Note: the PDK is modified. The flow below ran on IHP SG13G2 with a modified .lib file, in which the cells' delays, pin capacitances and power were randomly rescaled. The results are therefore not those of the original IHP SG13G2. The other PDK files (.lef, .gds, wire RC) are unchanged.

**src/rtl/rfft_pe_sched.sv**
```systemverilog
// Stage/group scheduler for the 4-input butterfly PE of the RFFT datapath.
// Issues one group read per cycle, with the twiddle address and a bypass flag.
// It replays the reads as write-back strobes once the memory and PE latency
// have elapsed, and holds back each new stage until all its writes have drained.
module rfft_pe_sched #(
  parameter int ADDR_W = 6,
  parameter int NSTAGE = 4,
  parameter int RD_LAT = 1,
  parameter int PE_LAT = 4
) (
  input  logic              Clk,
  input  logic              Reset,
  input  logic              start,
  input  logic              hold,
  output logic              busy,
  output logic              done,
  output logic [2:0]        stage,
  output logic              rd_en,
  output logic [ADDR_W-1:0] rd_addr,
  output logic [ADDR_W-1:0] tf_addr,
  output logic              bypass_n,
  output logic              wr_en,
  output logic [ADDR_W-1:0] wr_addr
);

  localparam int D     = RD_LAT + PE_LAT;
  localparam int CNT_W = $clog2(D + 1);

  typedef enum logic [1:0] {S_IDLE, S_ISSUE, S_DRAIN, S_DONE} state_t;

  state_t            state_q, state_d;
  logic [ADDR_W-1:0] g_q, g_d;
  logic [2:0]        stage_q, stage_d;
  logic [CNT_W-1:0]  cnt_q, cnt_d;
  logic              busy_q, busy_d;
  logic              done_q, done_d;
  logic              rd_en_q;
  logic [ADDR_W-1:0] rd_addr_q, tf_addr_q;

  // Group issued in the coming cycle (if any); the first group of a stage is
  // launched directly from IDLE or from the last DRAIN cycle so that reads
  // follow the previous stage's final write with no idle cycle in between.
  logic              issue;
  logic [ADDR_W-1:0] issue_g;
  logic [2:0]        issue_stage;
  logic [ADDR_W-1:0] tf_d;

  // Delay lines following the issued reads down to the write-back port.
  logic              vld_q  [D];
  logic [ADDR_W-1:0] waddr_q[D];
  logic              byp_n_q[D];

  // Next-state, issue decision and twiddle address.
  always_comb begin
    state_d     = state_q;
    g_d         = g_q;
    stage_d     = stage_q;
    cnt_d       = cnt_q;
    done_d      = 1'b0;
    issue       = 1'b0;
    issue_g     = g_q;
    issue_stage = stage_q;
    unique case (state_q)
      S_IDLE: begin
        if (start) begin
          issue       = 1'b1;
          issue_g     = '0;
          stage_d     = '0;
          issue_stage = '0;
        end
      end
      S_ISSUE: begin
        if (!hold) begin
          issue = 1'b1;
        end
      end
      S_DRAIN: begin
        if (cnt_q == '0) begin
          if (int'(stage_q) < NSTAGE - 1) begin
            issue       = 1'b1;
            issue_g     = '0;
            stage_d     = stage_q + 3'd1;
            issue_stage = stage_q + 3'd1;
          end else begin
            state_d = S_DONE;
            done_d  = 1'b1;
          end
        end else begin
          cnt_d = cnt_q - 1'b1;
        end
      end
      S_DONE: begin
        state_d = S_IDLE;
      end
      default: begin
        state_d = S_IDLE;
      end
    endcase
    if (issue) begin
      if (issue_g == '1) begin
        state_d = S_DRAIN;
        cnt_d   = CNT_W'(D);
        g_d     = '0;
      end else begin
        state_d = S_ISSUE;
        g_d     = issue_g + 1'b1;
      end
    end
    tf_d   = issue_g << issue_stage;
    busy_d = (state_d != S_IDLE);
  end

  // FSM state, group/stage counters and drain counter.
  always_ff @(posedge Clk) begin
    if (Reset) begin
      state_q <= S_IDLE;
      g_q     <= '0;
      stage_q <= '0;
      cnt_q   <= '0;
      busy_q  <= 1'b0;
      done_q  <= 1'b0;
    end else begin
      state_q <= state_d;
      g_q     <= g_d;
      stage_q <= stage_d;
      cnt_q   <= cnt_d;
      busy_q  <= busy_d;
      done_q  <= done_d;
    end
  end

  // Read-side output registers; addresses hold their last issued value.
  always_ff @(posedge Clk) begin
    if (Reset) begin
      rd_en_q   <= 1'b0;
      rd_addr_q <= '0;
      tf_addr_q <= '0;
    end else begin
      rd_en_q <= issue;
      if (issue) begin
        rd_addr_q <= issue_g;
        tf_addr_q <= tf_d;
      end
    end
  end

  // Write-back and bypass delay lines; cleared on reset to drop in-flight writes.
  always_ff @(posedge Clk) begin
    if (Reset) begin
      for (int i = 0; i < D; i++) begin
        vld_q[i]   <= 1'b0;
        waddr_q[i] <= '0;
        byp_n_q[i] <= 1'b1;
      end
    end else begin
      vld_q[0]   <= rd_en_q;
      waddr_q[0] <= rd_addr_q;
      byp_n_q[0] <= !(issue && (tf_d == '0));
      for (int i = 1; i < D; i++) begin
        vld_q[i]   <= vld_q[i-1];
        waddr_q[i] <= waddr_q[i-1];
        byp_n_q[i] <= byp_n_q[i-1];
      end
    end
  end

  assign busy     = busy_q;
  assign done     = done_q;
  assign stage    = stage_q;
  assign rd_en    = rd_en_q;
  assign rd_addr  = rd_addr_q;
  assign tf_addr  = tf_addr_q;
  assign bypass_n = byp_n_q[D-1];
  assign wr_en    = vld_q[D-1];
  assign wr_addr  = waddr_q[D-1];

endmodule

```
**config.mk**
```make
export PLATFORM = ihp-sg13g2
export DESIGN_NAME = rfft_pe_sched
export DESIGN_NICKNAME = d
export VERILOG_FILES = /design/src/rtl/rfft_pe_sched.sv
export SDC_FILE = /design/constraint.sdc
export NUM_CORES = 1
export LEC_CHECK = 0
export ABC_AREA = 1
export BUFFER_PORTS_ARGS = -buffer_cell sg13g2_buf_2
export CELL_PAD_IN_SITES_DETAIL_PLACEMENT = 0
export CELL_PAD_IN_SITES_GLOBAL_PLACEMENT = 1
export CORE_UTILIZATION = 35
export DETAILED_ROUTE_END_ITERATION = 6
export LIB_FILES = /design/modified/sg13g2_stdcell_typ_1p20V_25C.lib
export PLACE_DENSITY = 0.73
export SLEW_MARGIN = 20
export SYNTH_ARGS = -nofsm -noshare
export SYNTH_HDL_FRONTEND = slang
export SYNTH_SLANG_ARGS = --single-unit
```
**constraint.sdc**
```tcl
create_clock -name Clk -period 1 [get_ports Clk]
set_clock_uncertainty 0.15 [all_clocks]
set_input_delay 0.2 -clock Clk [delete_from_list [all_inputs] [get_ports Clk]]
set_output_delay 0.2 -clock Clk [all_outputs]
set_load 0.05 [all_outputs]
```
**ihp-sg13g2_excerpts/config.mk**
```make
# Excerpt of ihp-sg13g2/config.mk
# The design's config.mk overrides what is set with ?=.
export DONT_USE_CELLS += \
sg13g2_lgcp_1 \
sg13g2_sighold \
sg13g2_slgcp_1 \
sg13g2_dfrbp_2
export IO_PLACER_V ?= Metal2
export IO_PLACER_H ?= Metal3
export CORE_MARGIN ?= 17.5
export PLACE_DENSITY ?= 0.65
export MIN_ROUTING_LAYER    ?= Metal2
export MAX_ROUTING_LAYER    ?= Metal5
```
**ihp-sg13g2_excerpts/tech.lef**
```lef
# Excerpt of ihp-sg13g2/lef/sg13g2_tech.lef
LAYER Metal1
  TYPE ROUTING ;
  DIRECTION HORIZONTAL ;
  PITCH 0.42 ;
  WIDTH 0.16 ;
END Metal1
LAYER Metal2
  TYPE ROUTING ;
  DIRECTION VERTICAL ;
  PITCH 0.48 ;
  WIDTH 0.20 ;
END Metal2
LAYER Metal3
  TYPE ROUTING ;
  DIRECTION HORIZONTAL ;
  PITCH 0.42 ;
  WIDTH 0.20 ;
END Metal3
LAYER Metal4
  TYPE ROUTING ;
  DIRECTION VERTICAL ;
  PITCH 0.48 ;
  WIDTH 0.20 ;
END Metal4
LAYER Metal5
  TYPE ROUTING ;
  DIRECTION HORIZONTAL ;
  PITCH 0.42 ;
  WIDTH 0.20 ;
END Metal5
# Excerpt of ihp-sg13g2/lef/sg13g2_stdcell.lef
SITE CoreSite
  CLASS CORE ;
  SIZE 0.48 BY 3.78 ;
END CoreSite
```
**ihp-sg13g2_excerpts/setRC.tcl**
```tcl
# Excerpt of ihp-sg13g2/setRC.tcl
# kohm/um and pF/um, for estimates until the routed wires are extracted.
set_layer_rc -layer Metal2 -resistance 2.53519E-03 -capacitance 1.69121E-04
set_layer_rc -layer Metal3 -resistance 1.54329E-03 -capacitance 1.82832E-04
set_layer_rc -layer Metal4 -resistance 6.31424E-04 -capacitance 1.66454E-04
set_layer_rc -layer Metal5 -resistance 6.84051E-04 -capacitance 8.57431E-05
set_wire_rc -signal -resistance 2.07259E-03 -capacitance 1.73072E-04
set_wire_rc -clock -resistance 2.48603E-03 -capacitance 1.44812E-04
```
**ihp-sg13g2_excerpts/modified/cells.lib**
```liberty
/* Modified .lib (not the original IHP SG13G2 values) */
/* Excerpt of the modified library that the flow read. Cells: for some kinds of gate, the type with
   the most total area after synthesis of the first run. It also covers part of the worst setup path
   after synthesis of the first run. Delay tables are given for some arcs of that path, cut to the
   rows and columns near its slews and loads. Further tables are examples, with their first few
   index points only. Other cells, attributes and tables are omitted. */
/* /design/modified/sg13g2_stdcell_typ_1p20V_25C.lib (modified) */
library (sg13g2_stdcell_typ_1p20V_25C) {
  delay_model : table_lookup;
  capacitive_load_unit (1,pf);
  leakage_power_unit : "1pW";
  time_unit : "1ns";
  voltage_unit : "1V";
  nom_voltage : 1.2;
  power_lut_template (POWER_7x7ds1) {
    variable_1 : input_transition_time;
    variable_2 : total_output_net_capacitance;
  }
  lu_table_template (TIMING_DELAY_7x7ds1) {
    variable_1 : input_net_transition;
    variable_2 : total_output_net_capacitance;
  }
  power_lut_template (passive_POWER_7x1ds1) {
    variable_1 : input_transition_time;
  }
  cell (sg13g2_a21oi_1) {
    area : 9.072;
    cell_leakage_power : 65.2519;
    pin (Y) {
      direction : "output";
      function : "!((A1*A2)+B1)";
      max_capacitance : 0.3;
      timing () {
        related_pin : "A1";
        timing_sense : negative_unate;
        timing_type : combinational;
        cell_rise (TIMING_DELAY_7x7ds1) {
          index_1 ("0.0186, 0.0966, 0.174");
          index_2 ("0.001, 0.0234, 0.039");
          values ( \
            "0.0511321, 0.194786, 0.292922", \
            "0.0791861, 0.230167, 0.328765", \
            "0.0945429, 0.259913, 0.359765" \
          );
        }
      }
    }
    pin (A1) {
      direction : "input";
      capacitance : 0.00352629;
    }
    pin (A2) {
      direction : "input";
      capacitance : 0.0035679;
    }
    pin (B1) {
      direction : "input";
      capacitance : 0.0033676;
    }
  }
  cell (sg13g2_buf_1) {
    area : 7.2576;
    cell_leakage_power : 82.7377;
    pin (X) {
      direction : "output";
      function : "A";
      max_capacitance : 0.3;
      timing () {
        related_pin : "A";
        timing_sense : positive_unate;
        timing_type : combinational;
        cell_rise (TIMING_DELAY_7x7ds1) {
          index_1 ("0.0186, 0.0966, 0.174");
          index_2 ("0.001, 0.0234");
          values ( \
            "0.0422458, 0.0980178", \
            "0.0705282, 0.126844", \
            "0.0882198, 0.145162" \
          );
        }
      }
    }
    pin (A) {
      direction : "input";
      capacitance : 0.00319138;
    }
  }
  cell (sg13g2_dfrbpq_1) {
    area : 48.9888;
    cell_leakage_power : 541.147;
    pin (Q) {
      direction : "output";
      function : "IQ";
      max_capacitance : 0.3;
      timing () {
        related_pin : "CLK";
        timing_sense : non_unate;
        timing_type : rising_edge;
        cell_rise (TIMING_DELAY_7x7ds1) {
          index_1 ("0.0186, 0.0966, 0.174");
          index_2 ("0.039, 0.0648, 0.108, 0.18");
          values ( \
            "0.198654, 0.252556, 0.342213, 0.491596", \
            "0.227351, 0.280984, 0.3707, 0.520178", \
            "0.246503, 0.300129, 0.389817, 0.539236" \
          );
        }
      }
    }
    pin (CLK) {
      direction : "input";
      capacitance : 0.00329592;
      internal_power () {
        rise_power (passive_POWER_7x1ds1) {
          index_1 ("0.0186, 0.0966");
          values ( \
            "0.0157969, 0.0152445" \
          );
        }
      }
    }
    pin (D) {
      direction : "input";
      capacitance : 0.00168935;
    }
    pin (RESET_B) {
      direction : "input";
      capacitance : 0.00605313;
    }
    ff (IQ,IQN) {
      clear : "RESET_B'";
      clocked_on : "CLK";
      next_state : "D";
    }
  }
  cell (sg13g2_inv_1) {
    area : 5.4432;
    cell_leakage_power : 59.853;
    pin (Y) {
      direction : "output";
      function : "!(A)";
      max_capacitance : 0.3;
    }
    pin (A) {
      direction : "input";
      capacitance : 0.0029248;
    }
  }
  cell (sg13g2_inv_4) {
    area : 10.8864;
    pin (Y) {
      direction : "output";
      function : "!(A)";
      max_capacitance : 1.2;
      timing () {
        related_pin : "A";
        timing_sense : negative_unate;
        timing_type : combinational;
        cell_fall (TIMING_DELAY_7x7ds1) {
          index_1 ("0.174, 0.3294, 0.6408");
          index_2 ("0.001, 0.0936");
          values ( \
            "0.0451253, 0.171339", \
            "0.0563359, 0.228774", \
            "0.0715189, 0.31342" \
          );
        }
      }
    }
    pin (A) {
      direction : "input";
      capacitance : 0.0114455;
    }
  }
  cell (sg13g2_nand2_1) {
    area : 7.2576;
    cell_leakage_power : 53.6221;
    pin (Y) {
      direction : "output";
      function : "!(A*B)";
      max_capacitance : 0.3;
      internal_power () {
        related_pin : "B";
        rise_power (POWER_7x7ds1) {
          index_1 ("0.0186, 0.0966, 0.174");
          index_2 ("0.001, 0.0234, 0.039");
          values ( \
            "0.00235932, 0.00253777, 0.00250792", \
            "0.00217481, 0.00237313, 0.00237941", \
            "0.00231552, 0.00229854, 0.00234342" \
          );
        }
      }
    }
    pin (A) {
      direction : "input";
      capacitance : 0.00323224;
    }
    pin (B) {
      direction : "input";
      capacitance : 0.00333549;
    }
  }
  cell (sg13g2_nand2b_1) {
    area : 9.072;
    pin (Y) {
      direction : "output";
      function : "!(!A_N*B)";
      max_capacitance : 0.3;
      timing () {
        related_pin : "A_N";
        timing_sense : positive_unate;
        timing_type : combinational;
        cell_rise (TIMING_DELAY_7x7ds1) {
          index_1 ("0.0186, 0.0966");
          index_2 ("0.001, 0.0234");
          values ( \
            "0.0380256, 0.085821", \
            "0.062372, 0.110584" \
          );
        }
      }
    }
    pin (A_N) {
      direction : "input";
      capacitance : 0.00251124;
    }
    pin (B) {
      direction : "input";
      capacitance : 0.00338841;
    }
  }
  cell (sg13g2_nand3_1) {
    area : 9.072;
    pin (Y) {
      direction : "output";
      function : "!(A*B*C)";
      max_capacitance : 0.3;
      timing () {
        related_pin : "A";
        timing_sense : negative_unate;
        timing_type : combinational;
        cell_fall (TIMING_DELAY_7x7ds1) {
          index_1 ("0.0186, 0.0966, 0.174");
          index_2 ("0.001, 0.0234");
          values ( \
            "0.0320686, 0.131577", \
            "0.050677, 0.158469", \
            "0.0625122, 0.1842" \
          );
        }
      }
    }
    pin (A) {
      direction : "input";
      capacitance : 0.00322534;
    }
    pin (B) {
      direction : "input";
      capacitance : 0.00337063;
    }
    pin (C) {
      direction : "input";
      capacitance : 0.00333667;
    }
  }
  cell (sg13g2_nor2_2) {
    area : 10.8864;
    pin (Y) {
      direction : "output";
      function : "!(A+B)";
      max_capacitance : 0.3;
      timing () {
        related_pin : "B";
        timing_sense : negative_unate;
        timing_type : combinational;
        cell_rise (TIMING_DELAY_7x7ds1) {
          index_1 ("0.0186, 0.0966, 0.174");
          index_2 ("0.001, 0.0234, 0.039");
          values ( \
            "0.0217426, 0.069522, 0.101482", \
            "0.0361094, 0.0932694, 0.125947", \
            "0.0435022, 0.113129, 0.148697" \
          );
        }
        cell_fall (TIMING_DELAY_7x7ds1) {
          index_1 ("0.0186, 0.0966");
          index_2 ("0.001, 0.0234, 0.039");
          values ( \
            "0.01383, 0.0333273, 0.0455384", \
            "0.0270433, 0.0609349, 0.076608" \
          );
        }
      }
    }
    pin (A) {
      direction : "input";
      capacitance : 0.00586135;
    }
    pin (B) {
      direction : "input";
      capacitance : 0.00566036;
    }
  }
  cell (sg13g2_nor2b_1) {
    area : 9.072;
    cell_leakage_power : 83.3651;
    pin (Y) {
      direction : "output";
      function : "!(A+!B_N)";
      max_capacitance : 0.3;
      internal_power () {
        related_pin : "B_N";
        rise_power (POWER_7x7ds1) {
          index_1 ("0.0186, 0.0966");
          index_2 ("0.001, 0.0234, 0.039");
          values ( \
            "0.00641778, 0.0066638, 0.00664624", \
            "0.00627124, 0.00658614, 0.00672394" \
          );
        }
      }
    }
    pin (A) {
      direction : "input";
      capacitance : 0.00295271;
    }
    pin (B_N) {
      direction : "input";
      capacitance : 0.00228859;
    }
  }
  cell (sg13g2_nor3_2) {
    area : 16.3296;
    pin (Y) {
      direction : "output";
      function : "!(A+B+C)";
      max_capacitance : 0.6;
      timing () {
        related_pin : "C";
        timing_sense : negative_unate;
        timing_type : combinational;
        cell_rise (TIMING_DELAY_7x7ds1) {
          index_1 ("0.0186, 0.0966, 0.174");
          index_2 ("0.001, 0.0468");
          values ( \
            "0.0324085, 0.177468", \
            "0.0486692, 0.197987", \
            "0.0586538, 0.219414" \
          );
        }
      }
    }
    pin (A) {
      direction : "input";
      capacitance : 0.00581729;
    }
    pin (B) {
      direction : "input";
      capacitance : 0.00580932;
    }
    pin (C) {
      direction : "input";
      capacitance : 0.00562757;
    }
  }
  cell (sg13g2_o21ai_1) {
    area : 9.072;
    cell_leakage_power : 98.7792;
    pin (Y) {
      direction : "output";
      function : "!((A1+A2)*B1)";
      max_capacitance : 0.3;
      timing () {
        related_pin : "A1";
        timing_sense : negative_unate;
        timing_type : combinational;
        cell_rise (TIMING_DELAY_7x7ds1) {
          index_1 ("0.0186, 0.0966");
          index_2 ("0.001, 0.0234, 0.039");
          values ( \
            "0.0768677, 0.257171, 0.380632", \
            "0.109651, 0.294437, 0.418223" \
          );
        }
      }
    }
    pin (A1) {
      direction : "input";
      capacitance : 0.00387728;
    }
    pin (A2) {
      direction : "input";
      capacitance : 0.00384169;
    }
    pin (B1) {
      direction : "input";
      capacitance : 0.00369107;
    }
  }
  cell (sg13g2_tiehi) {
    area : 7.2576;
    cell_leakage_power : 46.4529;
    pin (L_HI) {
      direction : "output";
      function : "1";
    }
  }
}
```
Results with the modified .lib:
# Use of the excerpt's cells after synthesis of the first run
[synth_cell_usage]
columns = ["cell", "count", "area_um2"]
rows = [
  ["dfrbpq_1", 69, 3380.2],
  ["nor2b_1", 40, 362.9],
  ["nand2_1", 27, 196.0],
  ["nand3_1", 17, 154.2],
  ["inv_1", 21, 114.3],
  ["o21ai_1", 12, 108.9],
  ["buf_1", 12, 87.1],
  ["nor2_2", 8, 87.1],
  ["a21oi_1", 5, 45.4],
  ["nand2b_1", 5, 45.4],
  ["inv_4", 4, 43.5],
  ["nor3_2", 1, 16.3],
  ["tiehi", 1, 7.3],
  ["types not in the excerpt (10)", 69, 584.1],
  ["all cells", 291, 5232.6],
]

# Cell delays on the worst setup path before layout of the first run
# Ideal clock, no wire load.
[synth_path_start]
path_type = "reg2reg"
launch_clock_arrival_ns = 0.0000
[synth_arcs]
columns = ["cell", "pins", "edge_in_out", "in_slew_ns", "fanout", "load_cap_pF", "arc_delay_ns", "out_arrival_ns"]
rows = [
  ["dfrbpq_1", "CLK->Q", "rise->rise", 0.0000, 11, 0.0931, 0.3045, 0.3045],
  ["inv_4", "A->Y", "rise->fall", 0.2869, 7, 0.0250, 0.0947, 0.3992],
  ["nor2_2", "B->Y", "fall->rise", 0.0728, 1, 0.0058, 0.0434, 0.4425],
  ["nor2_2", "B->Y", "rise->fall", 0.0362, 2, 0.0089, 0.0248, 0.4674],
  ["nand2_2", "B->Y", "fall->rise", 0.0388, 10, 0.0354, 0.0612, 0.5286],
  ["nand3_1", "A->Y", "rise->fall", 0.0634, 2, 0.0091, 0.0804, 0.6090],
  ["nor3_2", "C->Y", "fall->rise", 0.0756, 4, 0.0130, 0.0832, 0.6922],
  ["nand3_1", "A->Y", "rise->fall", 0.0865, 3, 0.0116, 0.0989, 0.7911],
  ["nor2_2", "B->Y", "fall->rise", 0.0918, 5, 0.0146, 0.0696, 0.8607],
  ["nand2b_1", "A_N->Y", "rise->rise", 0.0612, 3, 0.0091, 0.0686, 0.9293],
  ["nor2_1", "B->Y", "rise->fall", 0.0470, 1, 0.0017, 0.0221, 0.9514],
]
[synth_capture]
arrival_time_ns = 0.9514
required_ns = 0.7617
slack_ns = -0.1898

Results with the modified .lib:
==> impl_metrics.ini, run 1 <==
[worst_hold_path]
hold_path_class = reg2reg

[worst_setup_path]
crit_arrival_ps = 1120
critPathMaxFanout = 8
cp-start-kind = register
cp_data_required_time_ps = 1090
worstSetupEndpointType = register
path_class = reg2reg

[route]
viasPerCell = 4.66
ant_nets = 0
highest_layer = Metal4
wl_um = 8530
firstDrtPassIters = 4
wl_per_cell_um = 17.6
wl_metal4_um = 178
wl_metal2_um = 4900
vias = 2258
route.metal3.wl_um = 3450
drc = 0
drtIter0Drc = 77

[cells_and_area]
multi_input_area_um2 = 1700
nNetsFinal = 476
drive_gt1_share_pct = 29.9
layout.cells.non_filler = 485
antennaDiodeCount = 0
final_core_util_pct = 51.5
design_area_um2 = 7360
register_area_um2 = 3390
synthToLayoutAreaGrowth_pct = 40.7
fill_cells = 847

[global_route]
overflow = 0
antenna_found_initial = 0
grt_use_total_pct = 5.01
grt_pass1_vias = 2310
grt_max_degree = 17
grt_pass1_wl_um = 13800

[yosys]
synthDistinctLibCells = 23
seq_area_frac_synth_pct = 64.6
synth_comb_area_leader = simple AND/OR/NAND/NOR gates
synth-simple-area-share_pct = 26.6
postSynthCellCount = 291
synth_common_cells = 69 x dfrbpq_1, 41 x nor2_1, 40 x nor2b_1, 27 x nand2_1, 21 x inv_1
synth_most_common_cell = dfrbpq_1
syn_area_um2 = 5230
synthMuxAreaShare_pct = 0
synth_seq_cells = 69
yosysTopAreaCellShare_pct = 64.6
syn_area_per_cell_um2 = 18.0
synth_xor_area_share_pct = 0
ys.flop_type = dfrbpq_1
netlist_top_cells_area = dfrbpq_1 65%, nor2b_1 6.9%, nor2_1 5.7%
synth_top_area_cell = dfrbpq_1
synth_compound_area_share_pct = 3.57
yosysWarningCount = 4

[sta]
report.final.slew_viol_count = 0
rsz0062_at_grt = yes
setup_ws_ps = -35.0
whs_ps = 31.2
fin_tns_setup_ps = -123
period_needed_ps = 1030
finalHoldViolations = 0
max_freq_ghz = 0.966
finalCritPeriodShare_pct = 103
finalSetupViolations = 8
worst_pin_slew_ps = 207
drv_fanout = 1
slew_headroom_pct = 91.8

[place]
pre_cts_ws_ps = -135
placedInstanceArea_um2 = 6330
place_hpwl_um = 6120
gp_congestion = 0.471
dp_cells = 428
io_buffer_count = 29

[power_and_ir_drop]
leakage_nw = 380
powerDensity_nw_per_um2 = 1200
power_mw = 8.86
max-vdd-ir-drop_mv = 29.2

[run]
maxCapViolations = 0

[clock_tree]
clockBufferDepth = 2
cts.sinks = 69
clkSlewWorstSetupHoldPaths_ps = 30
cts_tree = built
htreeDepth = 4
root_buffer = buf_4
cts_buffers = 17
clk_latency_ps = 320

[run_status]
violations = max-fanout violations, negative setup slack
outcome = complete, but fails checks

[die]
die_h_um = 157
core_area_um2 = 14300
die_w_um = 157
n_tap_cell = 0
num_rows = 31
ios = 30
start_util_pct = 36.6
die-area_um2 = 24700
-- worst max-delay path, stage by stage (launching register included) --
cell	delay, ps
dfrbpq_1	160
inv_2	50
nand2_2	30
nor2_2	30
nand2_2	30
nand2_2	80
nor2_2	120
inv_4	90
buf_1	70
o21ai_1	100
nor2_1	40
-- placed cells by master, fill, tap and decap left out, types with 6 or more instances in the layout --
cell and count:
buf_1 52, dfrbpq_1 63, nand2_2 13, buf_8 22, nor2_1 28, dfrbpq_2 6
nand2_1 19, nor2_2 21, inv_4 6, nand3_1 17, nor2b_1 38, tiehi 69
o21ai_1 12, buf_2 50, inv_2 8, inv_1 16, nand4_1 6, buf_4 7
nor3_1 6
-- registers in the layout, summed over array words and instances (netlist names) --
signal / flops
rd_addr: 6
waddr_q: 30
state_q: 2
busy: 1
cnt_q: 3
rd_en: 1
tf_addr: 6
byp_n_q: 5
stage: 3
g_q: 6
vld_q: 5
done: 1
-- cells by family (layout without fill, tap and decap cells) --
logic type	count (synthesis)	after routing
buf+inv	40	166
simple gates	161	161
other cells	1	69
flops	69	69
compound gates	20	20
-- layer usage --
metal | global-route usage, % | vias up
Metal1 | - | 1290
Metal2 | 13.0 | 929
Metal3 | 7.61 | 39
Metal4 | 0 | 0
Metal5 | 0 | -
-- path summary, 6_finish.rpt --
kind	startpoint	endpoint	slack, ps	cells past startpoint
setup / recovery	cnt_q[2]	tf_addr[5]	-30	10
hold / removal	waddr_q[0][4]	waddr_q[0][10]	30	1
setup reg to reg	cnt_q[2]	tf_addr[5]	-30	10
hold reg to reg	waddr_q[0][4]	waddr_q[0][10]	30	1
-- timing repair --
| action | CTS | global route |
|---|---|---|
| cloned | 0 | 0 |
| resized for setup | 26 | 45 |
| setup buffers | 19 | 7 |
| hold buffers | 2 | 1 |
| hold endpoints to repair | 9 | 1 |
| endpoints found under the setup margin | 17 | 34 |
| pin swaps | 11 | 24 |
-- power by group --
group	internal, mW	switching, mW
combinational	0.144	0.192
sequential	5.38	0.0163
clock	2.19	0.930
total	7.72	1.14
-- final cells by class --
type                            instances  area share [%]
Sequential cell                        69            46.1
Multi-Input combinational cell        181            23.0
Timing Repair Buffer                  107            14.3
Tie cell                               69            6.80
Clock buffer                           28            6.68
Inverter                               27            2.81
Clock inverter                          4           0.296
Note: power is estimated with default switching activity, not from simulation.
==> inputs of run 2 (changes only) <==
--- a/config.mk
+++ b/config.mk
@@ -9,10 +9,12 @@
 export BUFFER_PORTS_ARGS = -buffer_cell sg13g2_buf_2
 export CELL_PAD_IN_SITES_DETAIL_PLACEMENT = 0
 export CELL_PAD_IN_SITES_GLOBAL_PLACEMENT = 1
+export CORE_MARGIN = 22
 export CORE_UTILIZATION = 35
 export DETAILED_ROUTE_END_ITERATION = 6
 export LIB_FILES = /design/modified/sg13g2_stdcell_typ_1p20V_25C.lib
 export PLACE_DENSITY = 0.73
+export SETUP_SLACK_MARGIN = 0.15
 export SLEW_MARGIN = 20
 export SYNTH_ARGS = -nofsm -noshare
 export SYNTH_HDL_FRONTEND = slang
Results with the modified .lib:
==> impl_metrics.ini, run 2 (synthesis gave the netlist of run 1 again) <==
[worst_setup_path]
worstSetupEndpointType = register
critPathMostFrequentCell = nor2_2
cp-start-kind = register
path_class = reg2reg
critPathMaxStageDelay_ps = 160
cpLargestDelayFamily = simple AND/OR/NAND/NOR gates
crit_arrival_ps = 1130
cp_slowest_cell = dfrbpq_2
cp_num_buf_inv = 3
r2r-end = tf_addr[5]
r2r_cells = 10
cp_data_required_time_ps = 1090
rrSetupSlack_ps = -40
critPathMaxFanout = 7
path_cells = inv_4 -> nor2_2 -> nor2_2 -> nand2_2 -> nand2_2 -> nor2_2 -> inv_4 -> buf_1 -> o21ai_1 -> nor2_1
timing.rr.start = stage[0]

[power_and_ir_drop]
leakage_nw = 394
power_mw = 8.98
powerDensity_nw_per_um2 = 1140
max-vdd-ir-drop_mv = 14.6

[sta]
rsz0062_at_grt = yes
finalSetupViolations = 13
setup_ws_ps = -38.9
worst_pin_slew_ps = 210
slew_headroom_pct = 91.6
max_freq_ghz = 0.963
fin_tns_setup_ps = -239
whs_ps = -12.6
drv_fanout = 1
finalHoldViolations = 4
finalCritPeriodShare_pct = 104
report.final.slew_viol_count = 0
period_needed_ps = 1040

[die]
die-area_um2 = 27600
die_w_um = 166
n_tap_cell = 0
ios = 30
core_area_um2 = 14700
num_rows = 32
start_util_pct = 35.5
die_h_um = 166

[route]
viasPerCell = 4.50
vias = 2214
firstDrtPassIters = 4
drc = 0
drtIter0Drc = 77
wl_um = 8960
wl_per_cell_um = 18.2
ant_nets = 0

[cells_and_area]
final_common_cell = tiehi
drive_gt1_share_pct = 33.9
fill_cells = 837
design_area_um2 = 7860
largest_reg_flops = 30
synthToLayoutAreaGrowth_pct = 50.2
layout.cells.non_filler = 492
mostFrequentLayoutCells = 69 x tiehi, 54 x buf_1, 47 x buf_8
regMostFlops = waddr_q
antennaDiodeCount = 0
nNetsFinal = 483

[global_route]
use_metal2_pct = 12.5
grt.busiest_layer = Metal2
globalRoutemetal4Util_pct = 0
grt_pass1_vias = 2325
grt_max_degree = 17
grt_pass1_wl_um = 14300
metal3_usage_pct = 6.68
antenna_found_initial = 0
overflow = 0
grt_use_total_pct = 4.63

[clock_tree]
root_buffer = buf_4
htreeDepth = 4
cts_buffers = 17
clkSlewWorstSetupHoldPaths_ps = 30
clk_latency_ps = 320
clockBufferDepth = 2
cts.sinks = 69
cts_tree = built

[worst_hold_path]
hold_path.startpoint = hold
hold_depth = 6
hold_path_class = in2reg
min_to = cnt_q[0]

[place]
gp_congestion = 0.485
dp_cells = 430
placedInstanceArea_um2 = 6360
place_hpwl_um = 6250
io_buffer_count = 29

[run]
maxCapViolations = 0

[run_status]
outcome = complete, but fails checks
violations = negative hold slack, max-fanout violations, negative setup slack
[run 2: cell types whose count changed in the layout (fill, tap and decap cells not counted), moves of 3 or more]
cell      change
nor2_1        +6
dfrbpq_2     +23
inv_2         -3
buf_8        +25
nor2_2        -6
dfrbpq_1     -23
buf_2        -17
buf_4         -4
[run 2: worst max path at each step]
stage | slack (ps) | from | cells past startpoint | end
after floorplan | -80 | stage[0] | 10 | state_q[0]
after global routing | -110 | cnt_q[2] | 10 | tf_addr[5]
final | -40 | stage[0] | 10 | tf_addr[5]
after detailed placement | -140 | start | 13 | tf_addr[5]
after CTS | -40 | stage[0] | 10 | cnt_q[1]
after global placement | -140 | start | 10 | cnt_q[1]
[run 2: routing by layer]
metal	wire length (um)	vias up
Metal4	124	0
Metal3	3330	30
Metal1	-	1301
Metal5	0	-
Metal2	5510	883
[run 2: power by group]
| part | switching, mW | internal, mW |
|---|---|---|
| logic | 0.201 | 0.210 |
| registers | 0.0233 | 5.40 |
| clock network | 0.948 | 2.20 |
[run 2: cell type report]
type	instances	area (um^2)	area share, %
inverter	27	214	2.72
clock inverter	4	21.8	0.277
tie	69	501	6.37
timing repair buffer	114	1520	19.3
sequential	69	3430	43.7
clock buffer	28	492	6.26
multi-input combinational	181	1680	21.4
[run 2: worst register-to-register path, delay by kind of cell (launching register included)]
kind / cells / stage delay, ps
AND/OR/NAND/NOR: 6 / 350
buffers and inverters: 3 / 200
flip-flops: 1 / 160
AO/OA/AOI/OAI: 1 / 100
[run 2: timing repair]
item / 4_1_cts / 5_1_grt
cloned: 0 / 0
endpoints found under the setup margin: 52 / 54
hold buffers: 1 / 1
gates resized for setup: 114 / 20
setup buffers: 17 / 11
pin swaps: 9 / 16
hold endpoints to repair: 12 / 7
[run 2: stage by stage]
step / util, % / setup WS, ps
floorplan: - / -78.5
global placement: 43.1 / -141
detailed placement: 43.1 / -139
global route: 53.3 / -106
CTS: 51.6 / -43.2
finish: 53.3 / -38.9
==> inputs of run 3 (changes only) <==
--- a/config.mk
+++ b/config.mk
@@ -5,7 +5,7 @@
 export SDC_FILE = /design/constraint.sdc
 export NUM_CORES = 1
 export LEC_CHECK = 0
-export ABC_AREA = 1
+export ABC_AREA = 0
 export BUFFER_PORTS_ARGS = -buffer_cell sg13g2_buf_2
 export CELL_PAD_IN_SITES_DETAIL_PLACEMENT = 0
 export CELL_PAD_IN_SITES_GLOBAL_PLACEMENT = 1
Results with the modified .lib:
==> impl_metrics.ini, run 3 <==
[run_status]
outcome = complete, but fails checks
violations = max-fanout violations, negative setup slack

[yosys]
yosysTopAreaCellShare_pct = 65.3
synth_top_area_cell = dfrbpq_1
yosysWarningCount = 4
synth_most_common_cell = dfrbpq_1
syn_area_um2 = 5170
seq_area_frac_synth_pct = 65.3
ys.flop_type = dfrbpq_1
postSynthCellCount = 264
synth_seq_cells = 69
syn_area_per_cell_um2 = 19.6
synthDistinctLibCells = 33
synth_common_cells = 69 x dfrbpq_1, 41 x nor2b_1, 25 x a21oi_1, 24 x nand2_1, 16 x nor2_1
netlist_top_cells_area = dfrbpq_1 65%, nor2b_1 7.2%, a21oi_1 4.4%

[sta]
worst_pin_slew_ps = 210
finalCritPeriodShare_pct = 118
finalSetupViolations = 27
finalHoldViolations = 0
setup_ws_ps = -184
period_needed_ps = 1180
max_freq_ghz = 0.845
rsz0062_at_grt = yes
report.final.slew_viol_count = 0
slew_headroom_pct = 91.6
drv_fanout = 1

[place]
pre_cts_ws_ps = -179
placedInstanceArea_um2 = 6260
io_buffer_count = 29
dp_cells = 400
gp_congestion = 0.472
place_hpwl_um = 6220

[die]
die_h_um = 166
num_rows = 31
die-area_um2 = 27400
core_area_um2 = 14200
ios = 30
die_w_um = 166
n_tap_cell = 0
start_util_pct = 36.4

[cells_and_area]
final_core_util_pct = 54.2
antennaDiodeCount = 0
regMostFlops = waddr_q
fill_cells = 783
synthToLayoutAreaGrowth_pct = 49.2
nNetsFinal = 450
register_area_um2 = 3430
largest_reg_flops = 30
multi_input_area_um2 = 1720
drive_gt1_share_pct = 31.4
mostFrequentLayoutCells = 69 x tiehi, 55 x buf_1, 46 x buf_8
layout.cells.non_filler = 459
final_common_cell = tiehi
design_area_um2 = 7720

[route]
wl_per_cell_um = 19.3
drtIter0Drc = 123
firstDrtPassIters = 4
viasPerCell = 4.56
wl_um = 8880
drc = 0
ant_nets = 0
vias = 2093

[run]
maxCapViolations = 0

[power_and_ir_drop]
leakage_nw = 375
max-vdd-ir-drop_mv = 26.7
powerDensity_nw_per_um2 = 1140

[global_route]
grt_pass1_vias = 2213
antenna_found_initial = 0
grt_use_total_pct = 4.62
grt_pass1_wl_um = 13800
grt_max_degree = 17
overflow = 0

[clock_tree]
root_buffer = buf_4
clockBufferDepth = 2
htreeDepth = 4
cts_tree = built
clkSlewWorstSetupHoldPaths_ps = 30
cts_buffers = 17
cts.sinks = 69
clk_latency_ps = 320

[worst_setup_path]
critPathMaxFanout = 3
crit_arrival_ps = 1260
worstSetupEndpointType = register
cp-start-kind = register
path_class = reg2reg
cp_data_required_time_ps = 1080

[worst_hold_path]
hold_path_class = in2reg
## run 3: changes by cell type after synthesis, moves of 6 or more
cell,delta
nor2_1,-25
nor2_2,-7
or2_1,+6
inv_1,-15
nand3_1,-13
a21oi_1,+20
## run 3: final cells by class
class	instances	area share [%]
Clock buffer	28	6.37
Clock inverter	4	0.282
Inverter	6	0.470
Multi-Input combinational cell	171	22.3
Sequential cell	69	44.5
Tie cell	69	6.49
Timing Repair Buffer	112	19.6
## run 3: logic make-up after synthesis
kind of cell / count (synthesis) / synth area share (%)
mux: 3 / 1.09
compound gates: 46 / 8.63
other cells: 1 / 0.140
xor+xnor: 6 / 1.68
flops: 69 / 65.3
buf+inv: 23 / 3.30
simple gates: 116 / 19.8
## run 3: final timing paths
check | cells past startpoint | endpoint | slack (ps) | from
worst max-delay path | 9 | tf_addr[3] | -180 | state_q[0]
worst min-delay path | 3 | cnt_q[2] | 20 | Reset
worst max register to register | 9 | tf_addr[3] | -180 | state_q[0]
worst min register to register | 1 | waddr_q[0][11] | 30 | waddr_q[0][5]
## run 3: through the flow
step           power (mW)  hold slack, ps  setup TNS, ps
3_3_place_gp         5.61            30.5          -2340
2_1_floorplan        5.54            29.7           -746
5_1_grt              9.00            10.4          -3540
6_report             8.80            20.6          -2160
3_5_place_dp         5.61            30.6          -2120
4_1_cts              8.81            18.1          -1750
## run 3: critical path: stages (launching register included)
cell	delay, ps
dfrbpq_2	150
buf_2	60
or2_1	90
o21ai_1	190
buf_1	100
buf_1	60
buf_2	70
nand2_2	40
o21ai_1	110
nor2b_1	90
## run 3: power breakdown
| part | switching, mW | internal [mW] |
|---|---|---|
| sequential | 0.0129 | 5.36 |
| clock | 0.932 | 2.19 |
| combinational | 0.147 | 0.149 |
## run 3: metal layers
| layer | GRT usage (%) | vias up | share of wire [%] | routed length, um |
|---|---|---|---|---|
| Metal4 | 0 | 0 | 1.3 | 111 |
| Metal3 | 6.87 | 26 | 38 | 3400 |
| Metal1 | - | 1233 | - | - |
| Metal5 | 0 | - | 0 | 0 |
| Metal2 | 12.2 | 834 | 60 | 5370 |
## run 3: what timing repair did
| item | CTS | global route |
|---|---|---|
| endpoints found under the setup margin | 53 | 59 |
| resized for setup | 93 | 27 |
| setup buffers | 17 | 7 |
| pin swaps | 11 | 22 |
| endpoints found under the hold margin | 5 | 0 |
| hold buffers | 3 | 0 |
